--- config.mk ---
export PLATFORM = ihp-sg13g2
export DESIGN_NAME = tree_hash_pipe
export DESIGN_NICKNAME = d
export VERILOG_FILES = /design/src/rtl/tree_hash_pkg.sv /design/src/rtl/tree_hash_fold.sv /design/src/rtl/tree_hash_pipe.sv
export SDC_FILE = /design/constraint.sdc
export NUM_CORES = 1
export LEC_CHECK = 0
export ABC_AREA = 1
export BUFFER_PORTS_ARGS = -buffer_cell sg13g2_buf_2
export CORE_MARGIN = 24
export CORE_UTILIZATION = 46
export CTS_BUF_LIST = sg13g2_buf_4 sg13g2_buf_8
export DETAILED_ROUTE_END_ITERATION = 12
export PLACE_DENSITY = 0.8
export SLEW_MARGIN = 20
export SYNTH_ARGS = -nofsm -noshare
export SYNTH_HDL_FRONTEND = slang
export SYNTH_SLANG_ARGS = --single-unit
--- constraint.sdc ---
create_clock -name clk -period 0.8 [get_ports clk]
set_input_delay 0.08 -clock clk [delete_from_list [all_inputs] [get_ports clk]]
set_output_delay 0.08 -clock clk [all_outputs]
set_load 0.1 [all_outputs]
--- src/rtl/tree_hash_pkg.sv ---
// rtl/tree_hash_pkg.sv - shared sizing helpers for the XOR-fold tree hash
//
// Purpose: derives the fold tree geometry from the input/output widths.
//   hash_chunks(in_w, out_w) : number of out_w-wide chunks covering in_w bits
//   hash_levels(in_w, out_w) : fold levels needed to reduce those chunks to one
// Both are constant functions and are usable in parameter expressions.

package tree_hash_pkg;

  function automatic int hash_chunks(input int in_w, input int out_w);
    return (in_w + out_w - 1) / out_w;
  endfunction

  // ceil(log2(chunks)); a single chunk needs no fold level at all.
  function automatic int hash_levels(input int in_w, input int out_w);
    int n;
    int lv;
    n  = hash_chunks(in_w, out_w);
    lv = 0;
    for (int i = 0; i < 31; i++) begin
      if ((1 << i) < n) lv = i + 1;
    end
    return lv;
  endfunction

endpackage

--- src/rtl/tree_hash_fold.sv ---
// rtl/tree_hash_fold.sv - one registered XOR fold level of the tree hash
//
// Purpose: folds N chunks of OUT_WIDTH bits down to N/2 chunks
//   (chunk i ^= chunk i+N/2) and registers the result with its valid bit.
// Ports:
//   clk, rst            : clock, synchronous active-high reset
//   halt_RnnnnL         : low holds data and valid registers
//   valid_in, data_in   : previous level (N chunks)
//   valid_out, data_out : this level's register (N/2 chunks)

module tree_hash_fold
  import tree_hash_pkg::*;
#(
  parameter int N         = 2,
  parameter int OUT_WIDTH = 8
) (
  input  logic                         clk,
  input  logic                         rst,
  input  logic                         halt_RnnnnL,
  input  logic                         valid_in,
  input  logic [N*OUT_WIDTH-1:0]       data_in,
  output logic                         valid_out,
  output logic [(N/2)*OUT_WIDTH-1:0]   data_out
);

  localparam int HW = (N / 2) * OUT_WIDTH;

  logic [HW-1:0] fold;
  logic [HW-1:0] data_d, data_q;
  logic          valid_d, valid_q;

  // Chunk i pairs with chunk i+N/2, so the lower half XORs the upper half.
  always_comb begin
    fold    = data_in[HW-1:0] ^ data_in[N*OUT_WIDTH-1:HW];
    valid_d = valid_q;
    data_d  = data_q;
    if (halt_RnnnnL) begin
      valid_d = valid_in;
      // An empty slot carries zero data so bubbles never leak stale values.
      data_d  = valid_in ? fold : '0;
    end
  end

  always_ff @(posedge clk) begin
    if (rst) begin
      valid_q <= 1'b0;
      data_q  <= '0;
    end else begin
      valid_q <= valid_d;
      data_q  <= data_d;
    end
  end

  assign valid_out = valid_q;
  assign data_out  = data_q;

endmodule

--- src/rtl/tree_hash_pipe.sv ---
// rtl/tree_hash_pipe.sv - pipelined XOR-fold hash with programmable seed and mask
//
// Purpose: hashes IN_WIDTH bits to OUT_WIDTH bits as
//   (XOR of all OUT_WIDTH chunks ^ seed) & mask through a registered fold tree.
// Ports:
//   clk, rst                   : clock, synchronous active-high reset
//   halt_RnnnnL                : low stalls every stage
//   validIn_RnnH, in_RnnH      : input transaction
//   cfgWe_RnnH                 : load cfgSeed_RnnH / cfgMask_RnnH
//   validOut_RnnH, out_RnnH    : registered result

module tree_hash_pipe
  import tree_hash_pkg::*;
#(
  parameter int IN_WIDTH  = 40,
  parameter int OUT_WIDTH = 8
) (
  input  logic                 clk,
  input  logic                 rst,
  input  logic                 halt_RnnnnL,
  input  logic                 validIn_RnnH,
  input  logic [IN_WIDTH-1:0]  in_RnnH,
  input  logic                 cfgWe_RnnH,
  input  logic [OUT_WIDTH-1:0] cfgSeed_RnnH,
  input  logic [OUT_WIDTH-1:0] cfgMask_RnnH,
  output logic                 validOut_RnnH,
  output logic [OUT_WIDTH-1:0] out_RnnH
);

  localparam int LEVELS = hash_levels(IN_WIDTH, OUT_WIDTH);
  localparam int NCH    = 1 << LEVELS;
  localparam int EXT_W  = NCH * OUT_WIDTH;

  // Seed / mask configuration registers.
  logic [OUT_WIDTH-1:0] seed_d, seed_q;
  logic [OUT_WIDTH-1:0] mask_d, mask_q;

  always_comb begin
    seed_d = seed_q;
    mask_d = mask_q;
    if (cfgWe_RnnH) begin
      seed_d = cfgSeed_RnnH;
      mask_d = cfgMask_RnnH;
    end
  end

  always_ff @(posedge clk) begin
    if (rst) begin
      seed_q <= '0;
      mask_q <= '1;
    end else begin
      seed_q <= seed_d;
      mask_q <= mask_d;
    end
  end

  // Preprocessing: masking distributes over XOR, so every chunk is masked
  // here and the seed is folded into chunk 0. Only data travels down the
  // pipe, which makes in-flight results immune to later config writes.
  logic [EXT_W-1:0] ext;
  logic [EXT_W-1:0] pre_data;

  always_comb begin
    ext = EXT_W'(in_RnnH);
    for (int i = 0; i < NCH; i++) begin
      pre_data[i*OUT_WIDTH +: OUT_WIDTH] = ext[i*OUT_WIDTH +: OUT_WIDTH] & mask_q;
    end
    pre_data[OUT_WIDTH-1:0] = pre_data[OUT_WIDTH-1:0] ^ (seed_q & mask_q);
  end

  // Fold tree: level k narrows from NCH>>(k-1) chunks to NCH>>k chunks.
  for (genvar k = 1; k <= LEVELS; k++) begin : g_lvl
    localparam int NIN = NCH >> (k - 1);

    logic [NIN*OUT_WIDTH-1:0]     din;
    logic                         vin;
    logic [(NIN/2)*OUT_WIDTH-1:0] dout;
    logic                         vout;

    if (k == 1) begin : g_first
      assign din = pre_data;
      assign vin = validIn_RnnH;
    end else begin : g_next
      assign din = g_lvl[k-1].dout;
      assign vin = g_lvl[k-1].vout;
    end

    tree_hash_fold #(
      .N         (NIN),
      .OUT_WIDTH (OUT_WIDTH)
    ) u_fold (
      .clk         (clk),
      .rst         (rst),
      .halt_RnnnnL (halt_RnnnnL),
      .valid_in    (vin),
      .data_in     (din),
      .valid_out   (vout),
      .data_out    (dout)
    );
  end

  if (LEVELS == 0) begin : g_flat
    // Input fits in one chunk: a single register stage holds the result.
    logic [OUT_WIDTH-1:0] data_d, data_q;
    logic                 valid_d, valid_q;

    always_comb begin
      valid_d = valid_q;
      data_d  = data_q;
      if (halt_RnnnnL) begin
        valid_d = validIn_RnnH;
        data_d  = validIn_RnnH ? pre_data : '0;
      end
    end

    always_ff @(posedge clk) begin
      if (rst) begin
        valid_q <= 1'b0;
        data_q  <= '0;
      end else begin
        valid_q <= valid_d;
        data_q  <= data_d;
      end
    end

    assign validOut_RnnH = valid_q;
    assign out_RnnH      = data_q;
  end else begin : g_tree
    assign validOut_RnnH = g_lvl[LEVELS].vout;
    assign out_RnnH      = g_lvl[LEVELS].dout;
  end

endmodule

### Word level (Yosys, flattened, before mapping)

Index checks and enable logic that the tools add are counted.
W data, S select, Z words.

| word-level totals | value |
|---|---|
| register bits | 75 |
| output and inout port bits | 9 |
| bits of input ports | 61 |

| cells by class | value |
|---|---|
| mux-type cells | 3 |
| bitwise gates (word level) | 10 |

Operators with widths:

| operator | number |
|---|---|
| $and A8 B8 Y8 | 6 |
| $mux W32 | 1 |
| $xor A32 B8 Y32 | 1 |
| $mux W16 | 1 |
| $xor A16 B16 Y16 | 1 |
| $xor A8 B8 Y8 | 2 |
| $mux W8 | 1 |

### Longest topological paths before layout

Gate-level depths: netlist of run 1.

| depth | value |
|---|---|
| word-level depth | 4 |
| gate-level depth with buffers | 6 |
| depth with buffers taken out | 6 |

### Hierarchy

A second synthesis of run 1 with hierarchy kept.

| unflattened totals | value |
|---|---|
| cell total of the unflattened synthesis | 585 |
| area, all modules | 7959.8 um^2 |

By module, submodules not included:

| module | sequential area each (um^2) | cells an instance | instances | area an instance (um^2) |
|---|---|---|---|---|
| tree_hash_fold at g_lvl[1].u_fold | 1616.6 | 217 | 1 | 3226.0 |
| tree_hash_pipe | 783.8 | 192 | 1 | 2150.1 |
| tree_hash_fold at g_lvl[2].u_fold | 832.8 | 115 | 1 | 1741.8 |
| tree_hash_fold at g_lvl[3].u_fold | 440.9 | 61 | 1 | 841.9 |

### Worst setup path after synthesis of run 1

No wires, ideal clock.

| timing | value |
|---|---|
| kind | flip-flop to flip-flop |
| from | register, netlist name g_lvl[3].u_fold.data_out[7] |
| to | register g_lvl[3].u_fold.data_q[7] |
| data arrival time | 0.627 ns |
| setup slack | 0.046 ns |
| cell stages (with the launch flop) | 3 |
| cell sequence | dfrbpq_1 nand2_1 a21oi_1 |

RTL lines:

| what | line | text |
|---|---|---|
| to (signal assigned) | tree_hash_fold.sv:50 | `data_q <= data_d;` |
| to (decl) | tree_hash_fold.sv:29 | `logic [HW-1:0] data_d, data_q;` |

==> results of run 1 <==
## cells in the mapped netlist (all sizes together)
| library cell | n | share of area |
|---|---|---|
| a21oi | 65 | 0.094 |
| a22oi | 24 | 0.041 |
| buf | 17 | 0.024 |
| dfrbpq | 75 | 0.59 |
| inv | 34 | 0.030 |
| nand2 | 78 | 0.092 |
| nand2b | 1 | 0.0014 |
| nand3 | 14 | 0.020 |
| nor2 | 32 | 0.037 |
| o21ai | 30 | 0.043 |
| tiehi | 1 | 0.0012 |
| xnor2 | 2 | 0.0046 |
| xor2 | 11 | 0.025 |
## power groups by stage
stage               clock [mW]  combinational, mW  sequential (mW)
finish                    2.49              0.653             5.23
floorplan                    0              0.270             5.27
global placement             0              0.483             5.27
detailed placement           0              0.499             5.27
CTS                       2.55              0.630             5.22
global route              2.70              0.725             5.23
## layer usage
metal	vias to the layer above	wire length, um
Metal1	1729	-
Metal2	1356	7240
Metal3	97	5360
Metal4	0	512
Metal5	-	0
## timing repair
| item | in CTS | in global routing |
|---|---|---|
| hold buffers | 42 | 0 |
| endpoints found under the setup margin | 9 | 15 |
| cloned | 0 | 0 |
| resized for setup | 10 | 14 |
| hold endpoints to repair | 42 | 0 |
## flip-flops by register name (all words and copies together), names as in the netlist
register / count
g_lvl.u_fold.data_out: 56
mask_q: 8
seed_q: 8
g_lvl.u_fold.valid_out: 3
## final cells by class
class,count,area share
Sequential cell,75,0.410
Timing Repair Buffer,151,0.209
Multi-Input combinational cell,257,0.253
Inverter,34,0.0212
Clock buffer,17,0.0437
Clock inverter,5,0.00303
Tie cell,75,0.0607
## cells by family after synthesis
| group | count (synthesis) |
|---|---|
| AND/OR/NAND/NOR | 125 |
| AO/OA/AOI/OAI | 119 |
| XOR/XNOR | 13 |
| flip-flops | 75 |
| other | 1 |
| buffers and inverters | 51 |
## per-stage QoR
stage	utilization	hold slack (ns)	power [mW]	TNS [ns]	instances
after CTS	0.671	0.0363	8.40	0	614
after global routing	0.678	0.0453	8.66	0	614
after floorplan	-	0.203	5.54	0	458
after global placement	0.583	0.270	5.75	0	550
final	0.678	0.0472	8.37	0	614
after detailed placement	0.583	0.276	5.77	-0.361	550
## critical path, stage by stage
cell	delay, ns
dlygate4sd3_1	0.36
buf_2	0.11
inv_1	0.16
o21ai_1	0.12
a21oi_1	0.11
## worst paths after layout
path / from / endpoint / slack, ns / cells past startpoint
worst min register to register: mask_q[1] / mask_q[1] / 0.30 / 2
worst min-delay path: halt_RnnnnL / g_lvl[3].u_fold.data_out[0] / 0.05 / 5
worst max-delay path: rst / seed_q[4] / 0.06 / 5
worst max register to register: mask_q[6] / g_lvl[1].u_fold.data_out[30] / 0.06 / 5
==> impl_metrics.tcl, run 1 <==
set metrics [dict create \
    antennaDiodeCount 0 \
    hold_class "in -> reg" \
    violations "max-fanout violations" \
    postCtsSetupBuffers 0 \
    required_ns 1.00 \
    ir_worst_vdd_mv 9.88 \
    synth_compound_area_frac 0.179 \
    drv_fanout 1 \
    slew_viol_final 0 \
    grtUsageTotal 0.0697 \
    fmax_mhz 1350 \
    synth_xor_area_frac 0.0301 \
    final.setup_skew_ns 0.00380 \
    insertion_delay_ns 0.33 \
    multi_input_area_mm2 0.00227 \
    ys_ff_latch 75 \
    netlist_area_mm2 0.00628 \
    synth_cell_type_count 17 \
    drt_iter0_drc 155 \
    antenna_found_initial 0 \
    swShare 0.159 \
    clock_sink_count 75 \
    relSlewSlack 0.907 \
    rsz0062_at_grt "no" \
    gr-usage-metal4 0.00202 \
    grt_util_metal2 0.184 \
    start_kind "primary input" \
    route.detailed.drc 0 \
    place_ws_ns -0.0595 \
    viasPerCell 5.18 \
    finalSetupViolCount 0 \
    synth-seq-area-share 0.585 \
    dpl-instance-area_mm2 0.00771 \
    h-tree-depth 4 \
    die-area_mm2 0.0272 \
    crit_type "in -> reg" \
    comb_power_share 0.078 \
    p_leak_nw 331 \
    grt.busiest_layer "Metal2" \
    dp_hpwl_mm 9.55 \
    ant_nets 0 \
    grt_pass1_vias 3337 \
    yosys-mux-area-fraction 0 \
    cp_max_fo 8 \
    area_growth_pct 42.8 \
    period_minus_slack_ns 0.743 \
    grt_max_degree 17 \
    root_buffer "buf_4" \
    fin_nets 672 \
    routed_wl_mm 13.1 \
    drv_cap 0 \
    clockPowerShare 0.298 \
    clkTransAtPathRegs_ns 0.03 \
    synth_cells 384 \
    cts_buffers 17 \
    power_frac_seq 0.624 \
    synth_simple_gate_area_share 0.151 \
    fp.dieW_um 165 \
    powerDensity_mw_per_mm2 933 \
    power.internal_mw 7.04 \
    layout_common_cells "nand2_1 (75), dfrbpq_1 (75), tiehi (75)" \
    status "complete, but fails checks" \
    cts_buffer_depth 2 \
    seqCellArea_mm2 0.00367 \
    initial_utilization 0.475 \
    yosysWarnings 1 \
    syn_area_per_cell_um2 16.4 \
    port_buffers 69 \
    switchingPower_mw 1.33 \
    place.gp.congestion 0.521 \
    fin_area_mm2 0.00897 \
    crit_arrival_ns 0.94 \
    use_metal3 0.102 \
    grt_pass1_wl_mm 20.8 \
    vias 3182 \
    cts_tree "built" \
    core_mm2 0.0132 \
    row_count 30 \
    drive_above_1_share 0.182 \
    io_pins 70 \
    fin_crit_sh 0.929 \
    fillers 633 \
    hold_viol 0 \
    synth_comb_area_leader "compound AO/OA/AOI/OAI gates" \
    nWellTaps 0 \
    worst_pin_slew_ns 0.232 \
    die_h_um 165 \
    cp-end-kind "register" \
    wire_per_inst_um 21.4 \
    drt_pass1_iterations 4 \
    setup_slack_ns 0.0572 \
    overflow 0 \
]
Power figures use the tool's default switching activity.
==> run 2: changes to the inputs <==
Settings changed: CORE_MARGIN 24 to 18.
==> run 2 against run 1 <==
The run still ends with max-fanout violations unresolved. Clock power is essentially flat. Register-to-register slack lost 0.02 ns. Combinational power shrank 0.9%. Critical path type is now reg -> reg. Critical endpoint is now g_lvl[2].u_fold.data_out[3]. Highest routed layer is now Metal5.
==> impl_metrics.tcl, run 2 (synthesis gave the netlist of run 1 again) <==
set metrics [dict create \
    hold_class "in -> reg" \
    setup_tns_ns 0 \
    die-area_mm2 0.0234 \
    clock_sink_count 75 \
    vias 3225 \
    grt_util_metal2 0.211 \
    rsz0062_at_grt "yes" \
    required_ns 1.01 \
    port_buffers 69 \
    overflow 0 \
    drt_pass1_iterations 5 \
    path_cells "nand2_2, buf_2, a21oi_1, o21ai_1, a21oi_1" \
    clkTransAtPathRegs_ns 0.03 \
    layout_common_cells "nand2_1 (75), dfrbpq_1 (75), tiehi (75)" \
    dp_cells 548 \
    critPathSlowestCell "dfrbpq_1" \
    final_cells 610 \
    use_metal3 0.104 \
    startpoint "g_lvl[1].u_fold.valid_out" \
    area_growth_pct 42.0 \
    powerDensity_mw_per_mm2 939 \
    path_buf_inv 1 \
    relSlewSlack 0.923 \
    row_count 30 \
    cp-end-kind "register" \
    fillers 626 \
    start_kind "register" \
    grt.busiest_layer "Metal2" \
    largest_reg_flops 56 \
    slew_viol_final 0 \
    wire_per_inst_um 20.3 \
    antennaDiodeCount 0 \
    grtUsageTotal 0.0755 \
    h-tree-depth 4 \
    r2r-start "g_lvl[1].u_fold.valid_out" \
    metal3_length_mm 4.92 \
    cp_max_fo 5 \
    fmax_mhz 1310 \
    violations "max-fanout violations" \
    fin_crit_sh 0.956 \
    fin_util 0.677 \
    cts_buffers 17 \
    totalPowerFinal_mw 8.38 \
    insertion_delay_ns 0.34 \
    postCtsSetupBuffers 0 \
    route.detailed.drc 0 \
    grt_pass1_vias 3234 \
    timing.hold.ws_ns 0.00619 \
    crit_top_cell "a21oi_1" \
    routed_wl_mm 12.4 \
    hold_viol 0 \
    grt_pass1_wl_mm 20.0 \
    finalSetupViolCount 0 \
    drt_iter0_drc 225 \
    viasPerCell 5.29 \
    worst_pin_slew_ns 0.194 \
    antenna_found_initial 0 \
    slowest_delay_ns 0.19 \
    cpLargestDelayFamily "compound AO/OA/AOI/OAI gates" \
    initial_utilization 0.477 \
    grt_max_degree 17 \
    holdCritStartpoint "rst" \
    fin_nets 668 \
    period_minus_slack_ns 0.764 \
    drive_above_1_share 0.189 \
    crit_arrival_ns 0.97 \
    drv_fanout 1 \
    core_mm2 0.0132 \
    nWellTaps 0 \
    crit_type "reg -> reg" \
    fp.dieW_um 153 \
    die_h_um 153 \
    wl_metal2_mm 6.77 \
    ir_worst_vdd_mv 17.1 \
    cts_buffer_depth 2 \
    place.gp.congestion 0.531 \
    root_buffer "buf_4" \
    cts_tree "built" \
    drv_cap 0 \
    status "complete, but fails checks" \
    final.setup_skew_ns 0.00726 \
    io_pins 70 \
    ant_nets 0 \
    p_leak_nw 329 \
    metal4_length_um 683 \
    dp_hpwl_mm 9.15 \
    gr-usage-metal4 0.000195 \
]
## run 2: changes by cell type in the layout (fill, tap and decap cells not counted)
cell	delta
nor2_2	+1
buf_1	-5
buf_4	-4
buf_2	+6
a21oi_1	+1
a21oi_2	-1
nor2_1	-1
dlygate4sd3_1	-2
buf_8	+1
## run 2: report_power, final
| part | internal [mW] | total [mW] | switching, mW |
|---|---|---|---|
| sequential | 5.18 | 5.23 | 0.0417 |
| combinational | 0.328 | 0.647 | 0.319 |
| clock | 1.52 | 2.51 | 0.981 |
## run 2: what timing repair did
action	CTS	global route
gates resized for setup	9	15
hold endpoints to repair	40	0
endpoints found under the setup margin	9	19
hold buffers	40	0
pin swaps	0	0
## run 2: final timing paths
check / slack [ns] / depth (start not counted) / to
max reg2reg: 0.04 / 5 / g_lvl[2].u_fold.data_out[3]
max: 0.04 / 5 / g_lvl[2].u_fold.data_out[3]
min reg2reg: 0.30 / 2 / mask_q[3]
min: 0.006 / 3 / mask_q[1]
## run 2: area by class of cell
class	instances	area (um2)	area share
clock buffer	17	392	0.0439
clock inverter	5	27.2	0.00305
inverter	34	191	0.0214
multi-input combinational	257	2270	0.254
sequential	75	3670	0.412
tie	75	544	0.0610
timing repair buffer	147	1820	0.204
## run 2: stage by stage
stage               cell area (um2)  worst slack (ns)
floorplan                      6820            0.0464
global placement               7690           -0.0198
detailed placement             7700            -0.114
CTS                            8820           0.00726
global route                   8920          -0.00936
finish                         8920            0.0355
## run 2: worst reg2reg max path: stages, from the launching register on
cell      delay (ns)
dfrbpq_1        0.19
nand2_2         0.08
buf_2           0.13
a21oi_1         0.10
o21ai_1         0.08
a21oi_1         0.07
## run 2: per-layer routing
metal,up-vias,part of all wire
Metal1,1722,-
Metal2,1387,0.55
Metal3,112,0.40
Metal4,4,0.055
Metal5,-,0.00057
==> run 3: changes to the inputs <==
Settings changed: REMOVE_ABC_BUFFERS set to 1.
==> run 3 against run 2 <==
Sequential share of layout area is 0.35 points lower. Sequential power hardly changed. Critical path depth stayed put. The flow still finishes with violations (max-fanout violations). First-iteration DRC count is 3.6% higher. Die area stayed put. Worst setup slack worse by 0.0085 ns. Hold slack better by 0.068 ns. Non-clock buffer count is 5 higher. Clock-buffer cell count stayed put. Critical endpoint is now g_lvl[3].u_fold.data_out[6]. Total power is 0.36% higher. Flip-flop and latch count stayed put.
==> impl_metrics.tcl, run 3 (synthesis gave the netlist of run 1 again) <==
set metrics [dict create \
    worst_pin_slew_ns 0.218 \
    status "complete, but fails checks" \
    rrSetupSlack_ns 0.03 \
    port_buffers 69 \
    antennaDiodeCount 0 \
    grt_pass1_wl_mm 20.8 \
    multi_input_area_mm2 0.00226 \
    fin_nets 673 \
    start_kind "register" \
    slowest_delay_ns 0.21 \
    routed_wl_mm 13.6 \
    path_buf_inv 1 \
    comb_power_share 0.080 \
    crit_top_cell "a21oi_1" \
    clock_sink_count 75 \
    layout_common_cells "nand2_1 (75), tiehi (75), dfrbpq_1 (74)" \
    cp-end-kind "register" \
    final_cells 615 \
    metal4_length_um 661 \
    drv_fanout 1 \
    io_pins 70 \
    dp_hpwl_mm 9.33 \
    switchingPower_mw 1.36 \
    crit_cells 5 \
    ir_worst_vdd_mv 11.5 \
    cpLargestDelayFamily "compound AO/OA/AOI/OAI gates" \
    die_h_um 153 \
    crit_type "reg -> reg" \
    drt_iter0_drc 233 \
    route.detailed.drc 0 \
    grt_pass1_vias 3353 \
    seqCellArea_mm2 0.00368 \
    wire_per_inst_um 22.2 \
    crit_arrival_ns 0.97 \
    antenna_found_initial 0 \
    r2r_end "g_lvl[3].u_fold.data_out[6]" \
    core_mm2 0.0132 \
    clkTransAtPathRegs_ns 0.04 \
    drive_above_1_share 0.180 \
    largest_reg_flops 56 \
    required_ns 1.00 \
    endpoint "g_lvl[3].u_fold.data_out[6]" \
    nWellTaps 0 \
    drt_pass1_iterations 4 \
    cp_max_fo 8 \
    slew_viol_final 0 \
    root_buffer "buf_4" \
    grt_max_degree 17 \
    area_growth_pct 43.3 \
    drv_cap 0 \
    dp_cells 548 \
    power_frac_seq 0.622 \
    place.gp.congestion 0.519 \
    cts_buffers 17 \
    clockPowerShare 0.298 \
    r2r-start "g_lvl[2].u_fold.valid_out" \
    timing.hold.ws_ns 0.0737 \
    fillers 609 \
    critPathSlowestCell "dfrbpq_1" \
    viasPerCell 5.34 \
    relSlewSlack 0.913 \
    hold_viol 0 \
    startpoint "g_lvl[2].u_fold.valid_out" \
    p_leak_nw 329 \
    setup_tns_ns 0 \
    cts_tree "built" \
    finalSetupViolCount 0 \
    vias 3282 \
    power.internal_mw 7.04 \
    h-tree-depth 4 \
    initial_utilization 0.477 \
    swShare 0.162 \
    insertion_delay_ns 0.33 \
    cts_buffer_depth 2 \
    setup_slack_ns 0.0271 \
    place_ws_ns -0.0432 \
    powerDensity_mw_per_mm2 934 \
    hold_class "in -> reg" \
    period_minus_slack_ns 0.773 \
    row_count 30 \
    grtUsageTotal 0.0775 \
    wl_metal2_mm 8.08 \
    violations "max-fanout violations" \
    overflow 0 \
    fin_crit_sh 0.966 \
    path_cells "nand2_2, buf_8, a21oi_1, o21ai_1, a21oi_1" \
    die-area_mm2 0.0234 \
    final.setup_skew_ns 0.00774 \
    fp.dieW_um 153 \
    ant_nets 0 \
    fmax_mhz 1290 \
    r2r_cells 5 \
    metal3_length_mm 4.90 \
]
## run 3: cell types whose count changed in the layout (fill, tap and decap cells not counted), sizes merged
cell | previous run | this run
dlygate4sd3 | 40 | 43
buf | 124 | 126
## run 3: metrics by stage
stage / power (mW) / cell area (um2) / util
after detailed placement: 5.78 / 7720 / 0.586
final: 8.41 / 9000 / 0.683
after floorplan: 5.49 / 6670 / -
after global routing: 8.66 / 9000 / 0.683
after global placement: 5.76 / 7720 / 0.586
after CTS: 8.41 / 8910 / 0.676
## run 3: how the worst min path moves through the flow
stage,start,end,slack [ns],cells past startpoint
floorplan,rst,g_lvl[1].u_fold.data_out[0],0.13,1
detailed placement,in_RnnH[17],g_lvl[1].u_fold.data_out[17],0.27,3
global placement,rst,g_lvl[1].u_fold.data_out[6],0.27,2
finish,in_RnnH[34],g_lvl[1].u_fold.data_out[2],0.07,5
global route,in_RnnH[35],g_lvl[1].u_fold.data_out[3],0.09,5
CTS,halt_RnnnnL,g_lvl[2].u_fold.valid_out,0.05,4
## run 3: worst min-delay path, delay by kind of cell
kind                   cells  cell delay, ns
AND/OR/NAND/NOR            3            0.18
buffers and inverters      1            0.06
AO/OA/AOI/OAI              1            0.05
## run 3: final cells by class
type	count	area share
repair buffers	152	0.212
flip-flops and latches	75	0.408
tie cells	75	0.0605
multi-input cells	257	0.251
clock buffers	17	0.0435
clock inverters	5	0.00302
inverters	34	0.0212
## run 3: power groups by stage
stage | clock, mW | combinational, mW | sequential (mW)
final | 2.51 | 0.670 | 5.23
after floorplan | 0 | 0.224 | 5.27
after global routing | 2.69 | 0.737 | 5.23
after CTS | 2.54 | 0.639 | 5.22
after global placement | 0 | 0.489 | 5.27
after detailed placement | 0 | 0.505 | 5.27
## run 3: per-layer routing
| metal | global-route usage | vias to the layer above | share of wire |
|---|---|---|---|
| Metal5 | 0 | - | 0 |
| Metal4 | 0.00156 | 0 | 0.048 |
| Metal3 | 0.102 | 107 | 0.36 |
| Metal2 | 0.221 | 1447 | 0.59 |
| Metal1 | - | 1728 | - |
## run 3: what timing repair did
action	4_1_cts	5_1_grt
pin swaps	1	1
setup buffers	2	0
gates resized for setup	9	12
hold buffers	43	0
setup endpoints to repair	10	17
hold endpoints to repair	42	0
